### src/rtl/hex_keypad_scanner.sv
// 4x4 matrix keypad scanner: one column driven low per slot, per-key
// debounce on press and release, and a four-digit history of accepted codes.
module hex_keypad_scanner #(
    parameter int SCAN_DIV     = 16000,
    parameter int DEBOUNCE_CNT = 20
) (
    input  logic        CLK,
    input  logic        RST_N,
    input  logic [3:0]  ROW,
    output logic [3:0]  COL,
    output logic [3:0]  KEY,
    output logic        KEY_VALID,
    output logic        KEY_DOWN,
    output logic [15:0] VALUE
);

    localparam int CW = (SCAN_DIV > 2) ? $clog2(SCAN_DIV) : 1;
    localparam logic [CW-1:0] SLOT_LAST = CW'(SCAN_DIV - 1);
    localparam logic [8:0] DEB_TGT = 9'(DEBOUNCE_CNT);

    typedef enum logic [1:0] {
        SCAN,
        DEBOUNCE,
        HELD,
        RELEASE
    } state_t;

    state_t        state;
    state_t        state_n;
    logic [3:0]    row_meta;
    logic [3:0]    rows_s;
    logic [CW-1:0] slot_cnt;
    logic [1:0]    col_idx;
    logic [1:0]    col_idx_n;
    logic [1:0]    row_idx;
    logic [1:0]    row_idx_n;
    logic [7:0]    deb_cnt;
    logic [7:0]    deb_cnt_n;
    logic [7:0]    deb_inc;
    logic          deb_done;
    logic [1:0]    first_row;
    logic          tick;
    logic          row_low;
    logic          accept;
    logic          key_down_n;
    logic [3:0]    code;

    assign tick     = (slot_cnt == SLOT_LAST);
    assign row_low  = ~rows_s[row_idx];
    assign deb_inc  = (deb_cnt == 8'hFF) ? deb_cnt : deb_cnt + 8'd1;
    assign deb_done = ({1'b0, deb_inc} >= DEB_TGT);
    assign code     = {row_idx, col_idx};

    always_comb begin
        first_row = 2'd3;
        if (!rows_s[0])
            first_row = 2'd0;
        else if (!rows_s[1])
            first_row = 2'd1;
        else if (!rows_s[2])
            first_row = 2'd2;
    end

    always_comb begin
        state_n    = state;
        col_idx_n  = col_idx;
        row_idx_n  = row_idx;
        deb_cnt_n  = deb_cnt;
        accept     = 1'b0;
        key_down_n = KEY_DOWN;
        if (tick) begin
            unique case (state)
                SCAN: begin
                    if (&rows_s) begin
                        col_idx_n = col_idx + 2'd1;
                    end else begin
                        row_idx_n = first_row;
                        deb_cnt_n = 8'd1;
                        state_n   = DEBOUNCE;
                    end
                end
                DEBOUNCE: begin
                    if (row_low && deb_done) begin
                        accept     = 1'b1;
                        key_down_n = 1'b1;
                        deb_cnt_n  = 8'd0;
                        state_n    = HELD;
                    end else if (row_low) begin
                        deb_cnt_n = deb_inc;
                    end else begin
                        col_idx_n = col_idx + 2'd1;
                        deb_cnt_n = 8'd0;
                        state_n   = SCAN;
                    end
                end
                HELD: begin
                    if (!row_low) begin
                        deb_cnt_n = 8'd1;
                        state_n   = RELEASE;
                    end
                end
                RELEASE: begin
                    // A low sample here is contact bounce: fall back to HELD
                    // without a new accept.
                    if (row_low) begin
                        deb_cnt_n = 8'd0;
                        state_n   = HELD;
                    end else if (deb_done) begin
                        key_down_n = 1'b0;
                        deb_cnt_n  = 8'd0;
                        col_idx_n  = col_idx + 2'd1;
                        state_n    = SCAN;
                    end else begin
                        deb_cnt_n = deb_inc;
                    end
                end
                default: state_n = SCAN;
            endcase
        end
    end

    always_ff @(posedge CLK or negedge RST_N) begin
        if (!RST_N) begin
            row_meta  <= 4'hF;
            rows_s    <= 4'hF;
            slot_cnt  <= '0;
            state     <= SCAN;
            col_idx   <= 2'd0;
            row_idx   <= 2'd0;
            deb_cnt   <= 8'd0;
            COL       <= 4'b1110;
            KEY       <= 4'h0;
            KEY_VALID <= 1'b0;
            KEY_DOWN  <= 1'b0;
            VALUE     <= 16'h0000;
        end else begin
            row_meta  <= ROW;
            rows_s    <= row_meta;
            slot_cnt  <= tick ? '0 : slot_cnt + 1'b1;
            state     <= state_n;
            col_idx   <= col_idx_n;
            row_idx   <= row_idx_n;
            deb_cnt   <= deb_cnt_n;
            COL       <= ~(4'b0001 << col_idx_n);
            KEY_VALID <= accept;
            KEY_DOWN  <= key_down_n;
            if (accept) begin
                KEY   <= code;
                VALUE <= {VALUE[11:0], code};
            end
        end
    end

endmodule

### config.mk
export PLATFORM = asap7
export DESIGN_NAME = hex_keypad_scanner
export DESIGN_NICKNAME = d
export VERILOG_FILES = /design/src/rtl/hex_keypad_scanner.sv
export SDC_FILE = /design/constraint.sdc
export NUM_CORES = 1
export LEC_CHECK = 0
export BUFFER_PORTS_ARGS = -buffer_cell BUFx2_ASAP7_75t_R
export CAP_MARGIN = 30
export CORE_MARGIN = 3
export CORE_UTILIZATION = 50
export CORNER = WC
export CTS_BUF_LIST = BUFx8_ASAP7_75t_R
export CTS_CLUSTER_SIZE = 12
export DETAILED_ROUTE_END_ITERATION = 10
export PLACE_DENSITY = 0.74
export SYNTH_ARGS = -nofsm -noshare
export SYNTH_HDL_FRONTEND = slang
export SYNTH_SLANG_ARGS = --single-unit
### constraint.sdc
# times in ps, capacitances in fF
create_clock -name CLK -period 530 [get_ports CLK]
set_input_delay 0 -clock CLK [delete_from_list [all_inputs] [get_ports CLK]]
set_output_delay 0 -clock CLK [all_outputs]
set_load 3 [all_outputs]
==> results.sh, run 1 <==
export IMPL_run_status="finished, violations left"
export IMPL_violations_in_the_final_reports="setup timing"
export IMPL_core_area_um2=72.32
export IMPL_globalRouteOverflowTotal=0
export IMPL_die_y_um=14.67
export IMPL_cts_max_path_buffers=2
export IMPL_antenna_cells_inserted=0
export IMPL_clock_sinks=55
export IMPL_synthesis_instances=232
export IMPL_timing_critical_path_arrival_ps=580
export IMPL_x_dimension_of_the_die_um=14.67
export IMPL_critical_path_endpoint_type="flop"
export IMPL_final_cell_mix="BUFx2_ASAP7_75t_R (63), DFFASRHQNx1_ASAP7_75t_R (55), TIEHIx1_ASAP7_75t_R (55)"
export IMPL_grt_pass1_vias=2043
export IMPL_die_area_um2=215.3
export IMPL_slew_headroom=0.4142
export IMPL_skew_ps=4.297
export IMPL_wl_m3_um=294
export IMPL_worstSetupStartpoint="slot_cnt[1]"
export IMPL_rr_startpoint="slot_cnt[1]"
export IMPL_ff2ff_path_depth=7
export IMPL_setup_repair_after_global_routing_missed_its_margin="yes"
export IMPL_placement_setup_worst_slack_ps=-17.46
export IMPL_cp_cell_sequence="OR5x1 > OR3x2 > OR5x1 > OR5x1 > BUFx10 > NAND2x1 > OA21x2"
export IMPL_h_tree_depth=2
export IMPL_fillerInstances=405
export IMPL_yosys_area_top_type_share=0.5545
export IMPL_portion_of_the_post_synthesis_area_used_by_sequential_elements=0.5545
export IMPL_timing_final_max_slew_violations=0
export IMPL_cts_clk_slew_worst_paths_ps=28
export IMPL_final_min_period_over_clock_period=1.016
export IMPL_dp_final_hpwl_um=463.8
export IMPL_crit_top_cell="OR5x1_ASAP7_75t_R"
export IMPL_routability_driven_placement_congestion_ratio=0.5289
export IMPL_layout_commonest_cell="BUFx2_ASAP7_75t_R"
export IMPL_final_layout_size_suffix_gt1_frac=0.3707
export IMPL_timing_hold_worst_class="input pin to async pin"
export IMPL_synth_area_leaders="DFFASRHQNx1_ASAP7_75t_R (55%), NAND2x1_ASAP7_75t_R (5.4%), OA21x2_ASAP7_75t_R (4.9%)"
export IMPL_m4_wl_um=47
export IMPL_worst_ep_required_time_ps=571
export IMPL_setup_violations_final=16
export IMPL_worst_setup_slack_for_register_to_register_paths_ps=-9
export IMPL_cell_at_the_root_of_the_clock_tree="BUFx8_ASAP7_75t_R"
export IMPL_fin_nets=354
export IMPL_cp_slowest_stage_delay_ps=94
export IMPL_yosys_register_bits=55
export IMPL_num_rows=31
export IMPL_cp_top_family="simple AND/OR/NAND/NOR gates"
export IMPL_wire_per_inst_um=1.493
export IMPL_area_delta_synth_final_pct=24.08
export IMPL_portBuffers=31
export IMPL_fin_total_pwr_mw=0.1238
export IMPL_yosysTopAreaCell="DFFASRHQNx1_ASAP7_75t_R"
export IMPL_synth_cell_types=29
export IMPL_insertion_delay_ps=70
export IMPL_grt_max_degree=30
export IMPL_floorplan_initialDensity=0.5200
export IMPL_slowest_stage="DFFASRHQNx1_ASAP7_75t_R"
export IMPL_critical_path_peak_fanout=29
export IMPL_drt_m2_wl_um=256
export IMPL_final_critical_path_required_period_ps=538.6
export IMPL_post_synth_cell_area_avg_um2=0.1621
export IMPL_synth_yosys_warnings=1
export IMPL_i_o_pins=32
export IMPL_maxCapViolCount=0
export IMPL_worstSetupPathType="flop to flop"
export IMPL_max_freq_ghz=1.857
export IMPL_drcViolationCount=0
export IMPL_tritoncts_clock_tree="done"
export IMPL_final_cell_area_um2=46.66
export IMPL_wl_um=612
export IMPL_drtAntennaViolNets=0
export IMPL_yosys_most_used_dff="DFFASRHQNx1_ASAP7_75t_R"
export IMPL_dr_total_vias=2317
export IMPL_power_per_cell_area_mw_per_mm2=2653
export IMPL_p_leak_nw=523.3
export IMPL_critical_path_n_buffers_inverters=1
export IMPL_synthArstFlopShare=1.000
export IMPL_timing_hold_violations_final=0
export IMPL_startpoint_type="flop"
export IMPL_ir_drop_uv=992.9
export IMPL_first_pass_iters=2
export IMPL_routed_top_layer="M5"
export IMPL_grt_pass1_wl_um=993
export IMPL_drtIter0Drc=74
export IMPL_syn_cell_area_um2=37.60
export IMPL_hold_slack_ps=5.155
export IMPL_worst_slack_ps=-8.589
export IMPL_place_area_um2=44.31
export IMPL_track_usage=0.03518
export IMPL_via_per_inst=5.651
export IMPL_tritoncts_num_buffers=5
export IMPL_worst_slew_pin_transition_ps=187.5
export IMPL_crit_cells=7
==> logic make-up after synthesis <==
logic type / count (synthesis) / synth area share
AO/OA/AOI/OAI: 45 / 0.1439
XOR/XNOR: 10 / 0.04265
buffers and inverters: 50 / 0.07988
flip-flops: 55 / 0.5545
other: 1 / 0.001163
AND/OR/NAND/NOR: 71 / 0.1780
==> stage by stage <==
step | setup TNS (ps) | utilization | std cells
3_5_place_dp | -228.4 | 0.6127 | 386
5_1_grt | -296.5 | 0.6452 | 410
3_3_place_gp | -148.4 | 0.6127 | 386
4_1_cts | -8.291 | 0.6452 | 410
2_1_floorplan | -538.3 | - | 286
6_report | -67.76 | 0.6452 | 410
==> per-layer routing <==
layer  global-route usage  vias to the layer above
M3                0.06585                       84
M7                      0                        -
M6                      0                        0
M2                0.08210                     1288
M4                0.01402                       20
M1                      -                      925
M5               0.009372                        0
==> tightest hold or removal path, delay by kind of cell <==
family | cells | cell delay [ps]
buf+inv | 4 | 109
==> final cells by class <==
type,instances,area (um2),area share
clock buffer,5,0.8748,0.01875
multi-input combinational,126,13.84,0.2966
tap,62,1.808,0.03875
clock inverter,2,0.1604,0.003438
timing repair buffer,67,5.059,0.1084
sequential,55,20.85,0.4469
tie,55,2.406,0.05156
inverter,38,1.662,0.03563
==> cells in the mapped netlist (4+ instances only) <==
master,instances
OAI21x1_ASAP7_75t_R,7
AO21x1_ASAP7_75t_R,5
NAND2x1_ASAP7_75t_R,23
XOR2x2_ASAP7_75t_R,7
NOR2x1_ASAP7_75t_R,5
OA21x2_ASAP7_75t_R,18
OR3x1_ASAP7_75t_R,7
BUFx2_ASAP7_75t_R,8
OR5x1_ASAP7_75t_R,4
OR4x1_ASAP7_75t_R,8
AND3x1_ASAP7_75t_R,5
DFFASRHQNx1_ASAP7_75t_R,55
INVx1_ASAP7_75t_R,38
OA211x2_ASAP7_75t_R,4
AND2x2_ASAP7_75t_R,10
OR2x2_ASAP7_75t_R,5
==> state kept, by name, summed over array words and instances, names as in the netlist <==
register / flops
slot_cnt: 14
row_meta: 4
col_idx: 2
row_idx: 2
state: 2
rows_s: 4
KEY_VALID: 1
VALUE: 13
deb_cnt: 5
COL: 4
KEY_DOWN: 1
KEY: 3
==> worst paths after layout <==
path                               end
max                             KEY[2]
min                          rows_s[3]
max reg2reg                     KEY[2]
min reg2reg                  rows_s[2]
max in group asynchronous   col_idx[0]
min in group CLK           row_meta[3]
==> what timing repair did <==
item | 4_1_cts | 5_1_grt
endpoints found under the hold margin | 43 | 0
endpoints found under the setup margin | 16 | 17
pin swaps | 1 | 0
setup buffers | 1 | 0
hold buffers | 16 | 0
resized for setup | 2 | 0
==> power by group <==
part	switching, mW	internal [mW]
Clock	0.0293	0.0266
Combinational	0.00521	0.00221
Sequential	0.000566	0.0594
Power figures use the tool's default switching activity.
==> inputs of run 2 (changes only) <==
- MAX_ROUTING_LAYER: not set -> M5
==> run 2 against run 1 <==
The flow still finishes with violations (setup timing). Utilization is 0.30 points higher. Clock skew increased by 1.0 ps. Maximum frequency grew 0.61%. Cell area up 0.47%. Worst setup slack improved by 3.3 ps. Sequential cell count stayed put. Sequential share of layout area fell by 0.21 points. Critical path depth stayed put. Worst hold slack got worse by 0.62 ps. Register-to-register slack gained 3 ps. Wire length decreased by 0.49%. Clock-buffer cell count rose by 1.
==> results.sh, run 2 (synthesis results as in run 1) <==
export IMPL_run_status="finished, violations left"
export IMPL_violations_in_the_final_reports="setup timing"
export IMPL_final_core_utilization=0.6482
export IMPL_placement_setup_worst_slack_ps=-18.63
export IMPL_final_layout_size_suffix_gt1_frac=0.3725
export IMPL_clock_sinks=55
export IMPL_slowest_stage="DFFASRHQNx1_ASAP7_75t_R"
export IMPL_core_area_um2=72.32
export IMPL_setup_violations_final=16
export IMPL_critical_path_peak_fanout=29
export IMPL_grt_max_degree=30
export IMPL_worst_slack_ps=-5.331
export IMPL_fin_total_pwr_mw=0.1287
export IMPL_cell_at_the_root_of_the_clock_tree="BUFx8_ASAP7_75t_R"
export IMPL_fin_nets=354
export IMPL_skew_ps=5.338
export IMPL_via_per_inst=5.625
export IMPL_cp_top_family="simple AND/OR/NAND/NOR gates"
export IMPL_critical_path_endpoint_type="flop"
export IMPL_portBuffers=31
export IMPL_i_o_pins=32
export IMPL_final_cell_area_um2=46.87
export IMPL_ir_drop_uv=1275
export IMPL_die_area_um2=215.3
export IMPL_max_freq_ghz=1.868
export IMPL_worst_slew_pin_transition_ps=188.8
export IMPL_fillerInstances=384
export IMPL_insertion_delay_ps=71
export IMPL_wl_um=609
export IMPL_reg_largest_list="slot_cnt (14), VALUE (13), deb_cnt (5)"
export IMPL_die_y_um=14.67
export IMPL_antenna_cells_inserted=0
export IMPL_setup_repair_after_global_routing_missed_its_margin="yes"
export IMPL_drtAntennaViolNets=0
export IMPL_crit_top_cell="OR5x1_ASAP7_75t_R"
export IMPL_grt_pass1_vias=2083
export IMPL_globalRouteOverflowTotal=0
export IMPL_track_usage=0.04606
export IMPL_rr_startpoint="slot_cnt[0]"
export IMPL_final_critical_path_required_period_ps=535.3
export IMPL_x_dimension_of_the_die_um=14.67
export IMPL_drtIter0Drc=36
export IMPL_final_cell_mix="BUFx2_ASAP7_75t_R (63), DFFASRHQNx1_ASAP7_75t_R (55), TIEHIx1_ASAP7_75t_R (55)"
export IMPL_critical_path_n_buffers_inverters=1
export IMPL_num_rows=31
export IMPL_h_tree_depth=2
export IMPL_cp_cell_sequence="OR5x1 > OR3x2 > OR5x1 > OR5x1 > BUFx10 > NAND2x1 > OA21x2"
export IMPL_worst_ep_required_time_ps=573
export IMPL_largest_register_ffs=14
export IMPL_timing_final_max_slew_violations=0
export IMPL_slew_headroom=0.4100
export IMPL_layout_commonest_cell="BUFx2_ASAP7_75t_R"
export IMPL_cts_max_path_buffers=2
export IMPL_place_area_um2=44.31
export IMPL_timing_hold_violations_final=0
export IMPL_startpoint_type="flop"
export IMPL_largest_register="slot_cnt"
export IMPL_drcViolationCount=0
export IMPL_tritoncts_num_buffers=5
export IMPL_final_min_period_over_clock_period=1.010
export IMPL_cp_slowest_stage_delay_ps=94
export IMPL_wire_per_inst_um=1.482
export IMPL_ff2ff_path_depth=7
export IMPL_first_pass_iters=3
export IMPL_floorplan_initialDensity=0.5200
export IMPL_crit_cells=7
export IMPL_maxCapViolCount=0
export IMPL_grt_pass1_wl_um=1007
export IMPL_dp_final_hpwl_um=467.9
export IMPL_p_leak_nw=528.2
export IMPL_area_delta_synth_final_pct=24.66
export IMPL_cts_clk_slew_worst_paths_ps=30
export IMPL_routability_driven_placement_congestion_ratio=0.5570
export IMPL_worstSetupPathType="flop to flop"
export IMPL_dr_total_vias=2312
export IMPL_tritoncts_clock_tree="done"
export IMPL_worstSetupStartpoint="slot_cnt[0]"
export IMPL_timing_hold_worst_class="input pin to async pin"
export IMPL_timing_critical_path_arrival_ps=578
export IMPL_power_per_cell_area_mw_per_mm2=2745
run 2: changes by cell type in the layout (fill, tap and decap cells not counted):
cell                 change
BUFx8_ASAP7_75t_R        +1
INVx2_ASAP7_75t_R        -1
NAND2x2_ASAP7_75t_R      +1
INVx1_ASAP7_75t_R        +1
NAND2x1_ASAP7_75t_R      -1
run 2: path summary, 6_finish.rpt:
kind                               end  slack (ps)
min reg2reg                  rows_s[3]          68
max reg2reg                   VALUE[8]          -5
min                          rows_s[3]           5
min in group CLK           row_meta[3]           5
max                           VALUE[8]          -5
max in group asynchronous     KEY_DOWN         383
run 2: timing repair:
| action | in CTS | in global routing |
|---|---|---|
| setup endpoints to repair | 16 | 17 |
| gates resized for setup | 2 | 1 |
| setup buffers | 1 | 0 |
| hold endpoints to repair | 43 | 0 |
| gates cloned | 0 | 0 |
| pin swaps | 1 | 0 |
| hold buffers | 16 | 0 |
run 2: final cells by class:
cell class | count | area, um2 | share of cell area
Clock buffer | 6 | 1.050 | 0.02240
Tap cell | 62 | 1.808 | 0.03857
Multi-Input combinational cell | 126 | 13.89 | 0.2964
Tie cell | 55 | 2.406 | 0.05132
Inverter | 38 | 1.662 | 0.03546
Clock inverter | 2 | 0.1458 | 0.003110
Sequential cell | 55 | 20.85 | 0.4448
Timing Repair Buffer | 67 | 5.059 | 0.1079
run 2: routing by layer:
layer	global-route usage	wire, um	share of wire
M7	-	0	0
M5	0.008435	13	0.021
M6	-	0	0
M4	0.01457	55	0.090
M3	0.06780	291	0.48
M2	0.08125	249	0.41
run 2: worst reg2reg max path: cells and delay by family (launching register included):
family	cells	stage delay, ps
AOI/OAI and AO/OA	1	34
buffers and inverters	1	54
DFF	1	94
and+or+nand+nor	5	326
run 2: power by group:
part           total, mW  internal (mW)  switching (mW)
clock network     0.0608         0.0314          0.0293
logic            0.00779        0.00221         0.00519
registers         0.0601         0.0594        0.000572
run 2: stage by stage:
step	setup TNS [ps]	hold slack [ps]	instances
floorplan	-538.3	-42.84	286
global placement	-149.7	6.961	386
detailed placement	-231.8	6.972	386
CTS	-27.66	4.846	411
global route	-278.6	3.253	411
finish	-54.74	4.531	411
==> inputs of run 3 (changes only) <==
- CELL_PAD_IN_SITES_DETAIL_PLACEMENT: not set -> 2
- CELL_PAD_IN_SITES_GLOBAL_PLACEMENT: not set -> 2
- CORE_UTILIZATION: 50 -> 38
- PLACE_DENSITY: 0.74 -> not set
- PLACE_DENSITY_LB_ADDON: not set -> 0.1
==> run 3 against run 2 <==
The run still ends with setup timing unresolved. Utilization shrank 13 points. Die area grew 18%. Critical endpoint is now VALUE[5]. Critical path type unchanged. Register-to-register slack lost 6 ps. Clock-buffer cell count is the same. Worst setup slack lost 5.7 ps. Cell area grew 3.0%. Clock power grew 1%. Sequential share of layout area shrank 1.3 points. Final cell count grew 5.1%. Sequential power is essentially flat. First-iteration DRC count grew 42%.
==> results.sh, run 3 (synthesis results as in run 1) <==
export IMPL_timing_hold_violations_final=0
export IMPL_drtAntennaViolNets=0
export IMPL_wire_per_inst_um=1.875
export IMPL_fin_total_pwr_mw=0.1297
export IMPL_power_per_cell_area_mw_per_mm2=2686
export IMPL_antenna_cells_inserted=0
export IMPL_maxCapViolCount=0
export IMPL_final_cell_area_um2=48.29
export IMPL_slew_headroom=0.4902
export IMPL_placed_cells=397
export IMPL_place_area_um2=44.78
export IMPL_i_o_pins=32
export IMPL_run_status="finished, violations left"
export IMPL_portBuffers=31
export IMPL_insertion_delay_ps=72
export IMPL_dp_final_hpwl_um=573.6
export IMPL_violations_in_the_final_reports="setup timing"
export IMPL_worst_ep_required_time_ps=572
export IMPL_first_pass_iters=4
export IMPL_layout_commonest_cell="BUFx2_ASAP7_75t_R"
export IMPL_reg_largest_list="slot_cnt (14), VALUE (13), deb_cnt (5)"
export IMPL_die_y_um=15.95
export IMPL_clock_sinks=55
export IMPL_tritoncts_clock_tree="done"
export IMPL_cell_at_the_root_of_the_clock_tree="BUFx8_ASAP7_75t_R"
export IMPL_critical_path_endpoint_type="flop"
export IMPL_worst_slew_pin_transition_ps=163.2
export IMPL_final_min_period_over_clock_period=1.021
export IMPL_worstSetupPathType="flop to flop"
export IMPL_setup_repair_after_global_routing_missed_its_margin="yes"
export IMPL_grt_max_degree=31
export IMPL_die_area_um2=254.3
export IMPL_track_usage=0.05078
export IMPL_tritoncts_num_buffers=5
export IMPL_timing_hold_worst_class="input pin to flop"
export IMPL_worst_slack_ps=-11.03
export IMPL_startpoint_type="flop"
export IMPL_h_tree_depth=2
export IMPL_cts_clk_slew_worst_paths_ps=29
export IMPL_timing_critical_path_arrival_ps=583
export IMPL_grt_pass1_wl_um=1268
export IMPL_routability_driven_placement_congestion_ratio=0.5578
export IMPL_drtIter0Drc=51
export IMPL_p_leak_nw=558.9
export IMPL_grt_pass1_vias=2504
export IMPL_setup_violations_final=16
export IMPL_largest_register="slot_cnt"
export IMPL_core_area_um2=93.38
export IMPL_drcViolationCount=0
export IMPL_critical_path_peak_fanout=8
export IMPL_hold_slack_ps=7.127
export IMPL_final_cell_mix="BUFx2_ASAP7_75t_R (73), DFFASRHQNx1_ASAP7_75t_R (55), TIEHIx1_ASAP7_75t_R (55)"
export IMPL_max_freq_ghz=1.848
export IMPL_floorplan_initialDensity=0.4027
export IMPL_cts_max_path_buffers=2
export IMPL_x_dimension_of_the_die_um=15.95
export IMPL_largest_register_ffs=14
export IMPL_via_per_inst=5.736
export IMPL_final_cell_count_without_fillers=432
export IMPL_final_critical_path_required_period_ps=541.0
export IMPL_fin_nets=367
export IMPL_final_layout_size_suffix_gt1_frac=0.4006
export IMPL_globalRouteOverflowTotal=0
export IMPL_worst_setup_slack_for_register_to_register_paths_ps=-11
export IMPL_dr_total_vias=2478
export IMPL_skew_ps=5.802
export IMPL_area_delta_synth_final_pct=28.42
export IMPL_timing_final_max_slew_violations=0
export IMPL_num_rows=35
export IMPL_ir_drop_uv=1042
export IMPL_wl_um=810
-- run 3: area by class of cell --
class	instances	area, um2
Clock buffer	6	1.050
Clock inverter	2	0.1312
Tie cell	55	2.406
Sequential cell	55	20.85
Multi-Input combinational cell	126	13.95
Tap cell	70	2.041
Fill cell	645	45.10
Timing Repair Buffer	80	6.197
Inverter	38	1.662
-- run 3: critical path: stages, from the launching register on --
cell and delay [ps]:
DFFASRHQNx1_ASAP7_75t_R 96, OR5x1_ASAP7_75t_R 83, OR3x2_ASAP7_75t_R 64, OR5x1_ASAP7_75t_R 75, OR5x1_ASAP7_75t_R 85, BUFx10_ASAP7_75t_R 53
NAND2x1_ASAP7_75t_R 19, OA21x2_ASAP7_75t_R 35
-- run 3: through the flow --
step | utilization | setup WS, ps | TNS, ps
2_1_floorplan | - | -37.48 | -538.3
3_3_place_gp | 0.4795 | -19.53 | -304.8
3_5_place_dp | 0.4795 | -25.09 | -425.2
4_1_cts | 0.5060 | -12.90 | -178.3
5_1_grt | 0.5171 | -27.45 | -428.2
6_report | 0.5171 | -11.03 | -141.8
-- run 3: timing repair --
action,in CTS,in global routing
endpoints found under the setup margin,23,23
gates cloned,0,2
hold endpoints to repair,37,0
setup buffers,1,8
hold buffers,16,0
resized for setup,2,6
pin swaps,1,3
-- run 3: path summary, 6_finish.rpt --
check,startpoint,end,depth (start not counted)
setup / recovery,slot_cnt[1],VALUE[5],7
hold / removal,ROW[2],row_meta[2],4
setup reg to reg,slot_cnt[1],VALUE[5],7
hold reg to reg,row_meta[1],rows_s[1],1
max in group asynchronous,RST_N,slot_cnt[0],5
min in group asynchronous,RST_N,COL[3],4
-- run 3: routing by layer --
layer | up-vias | routed length (um) | global-route usage
M1 | 952 | - | -
M2 | 1434 | 318 | 0.08002
M3 | 69 | 437 | 0.08727
M4 | 23 | 41 | 0.01252
M5 | 0 | 13 | 0.007310
M6 | 0 | 0 | -
M7 | - | 0 | -
-- run 3: where the power goes --
group | internal [mW] | leakage (nW) | total, mW | switching (mW)
logic | 0.00221 | 425 | 0.00807 | 0.00543
registers | 0.0594 | 112 | 0.0601 | 0.000565
clock network | 0.0312 | 21.6 | 0.0616 | 0.0304
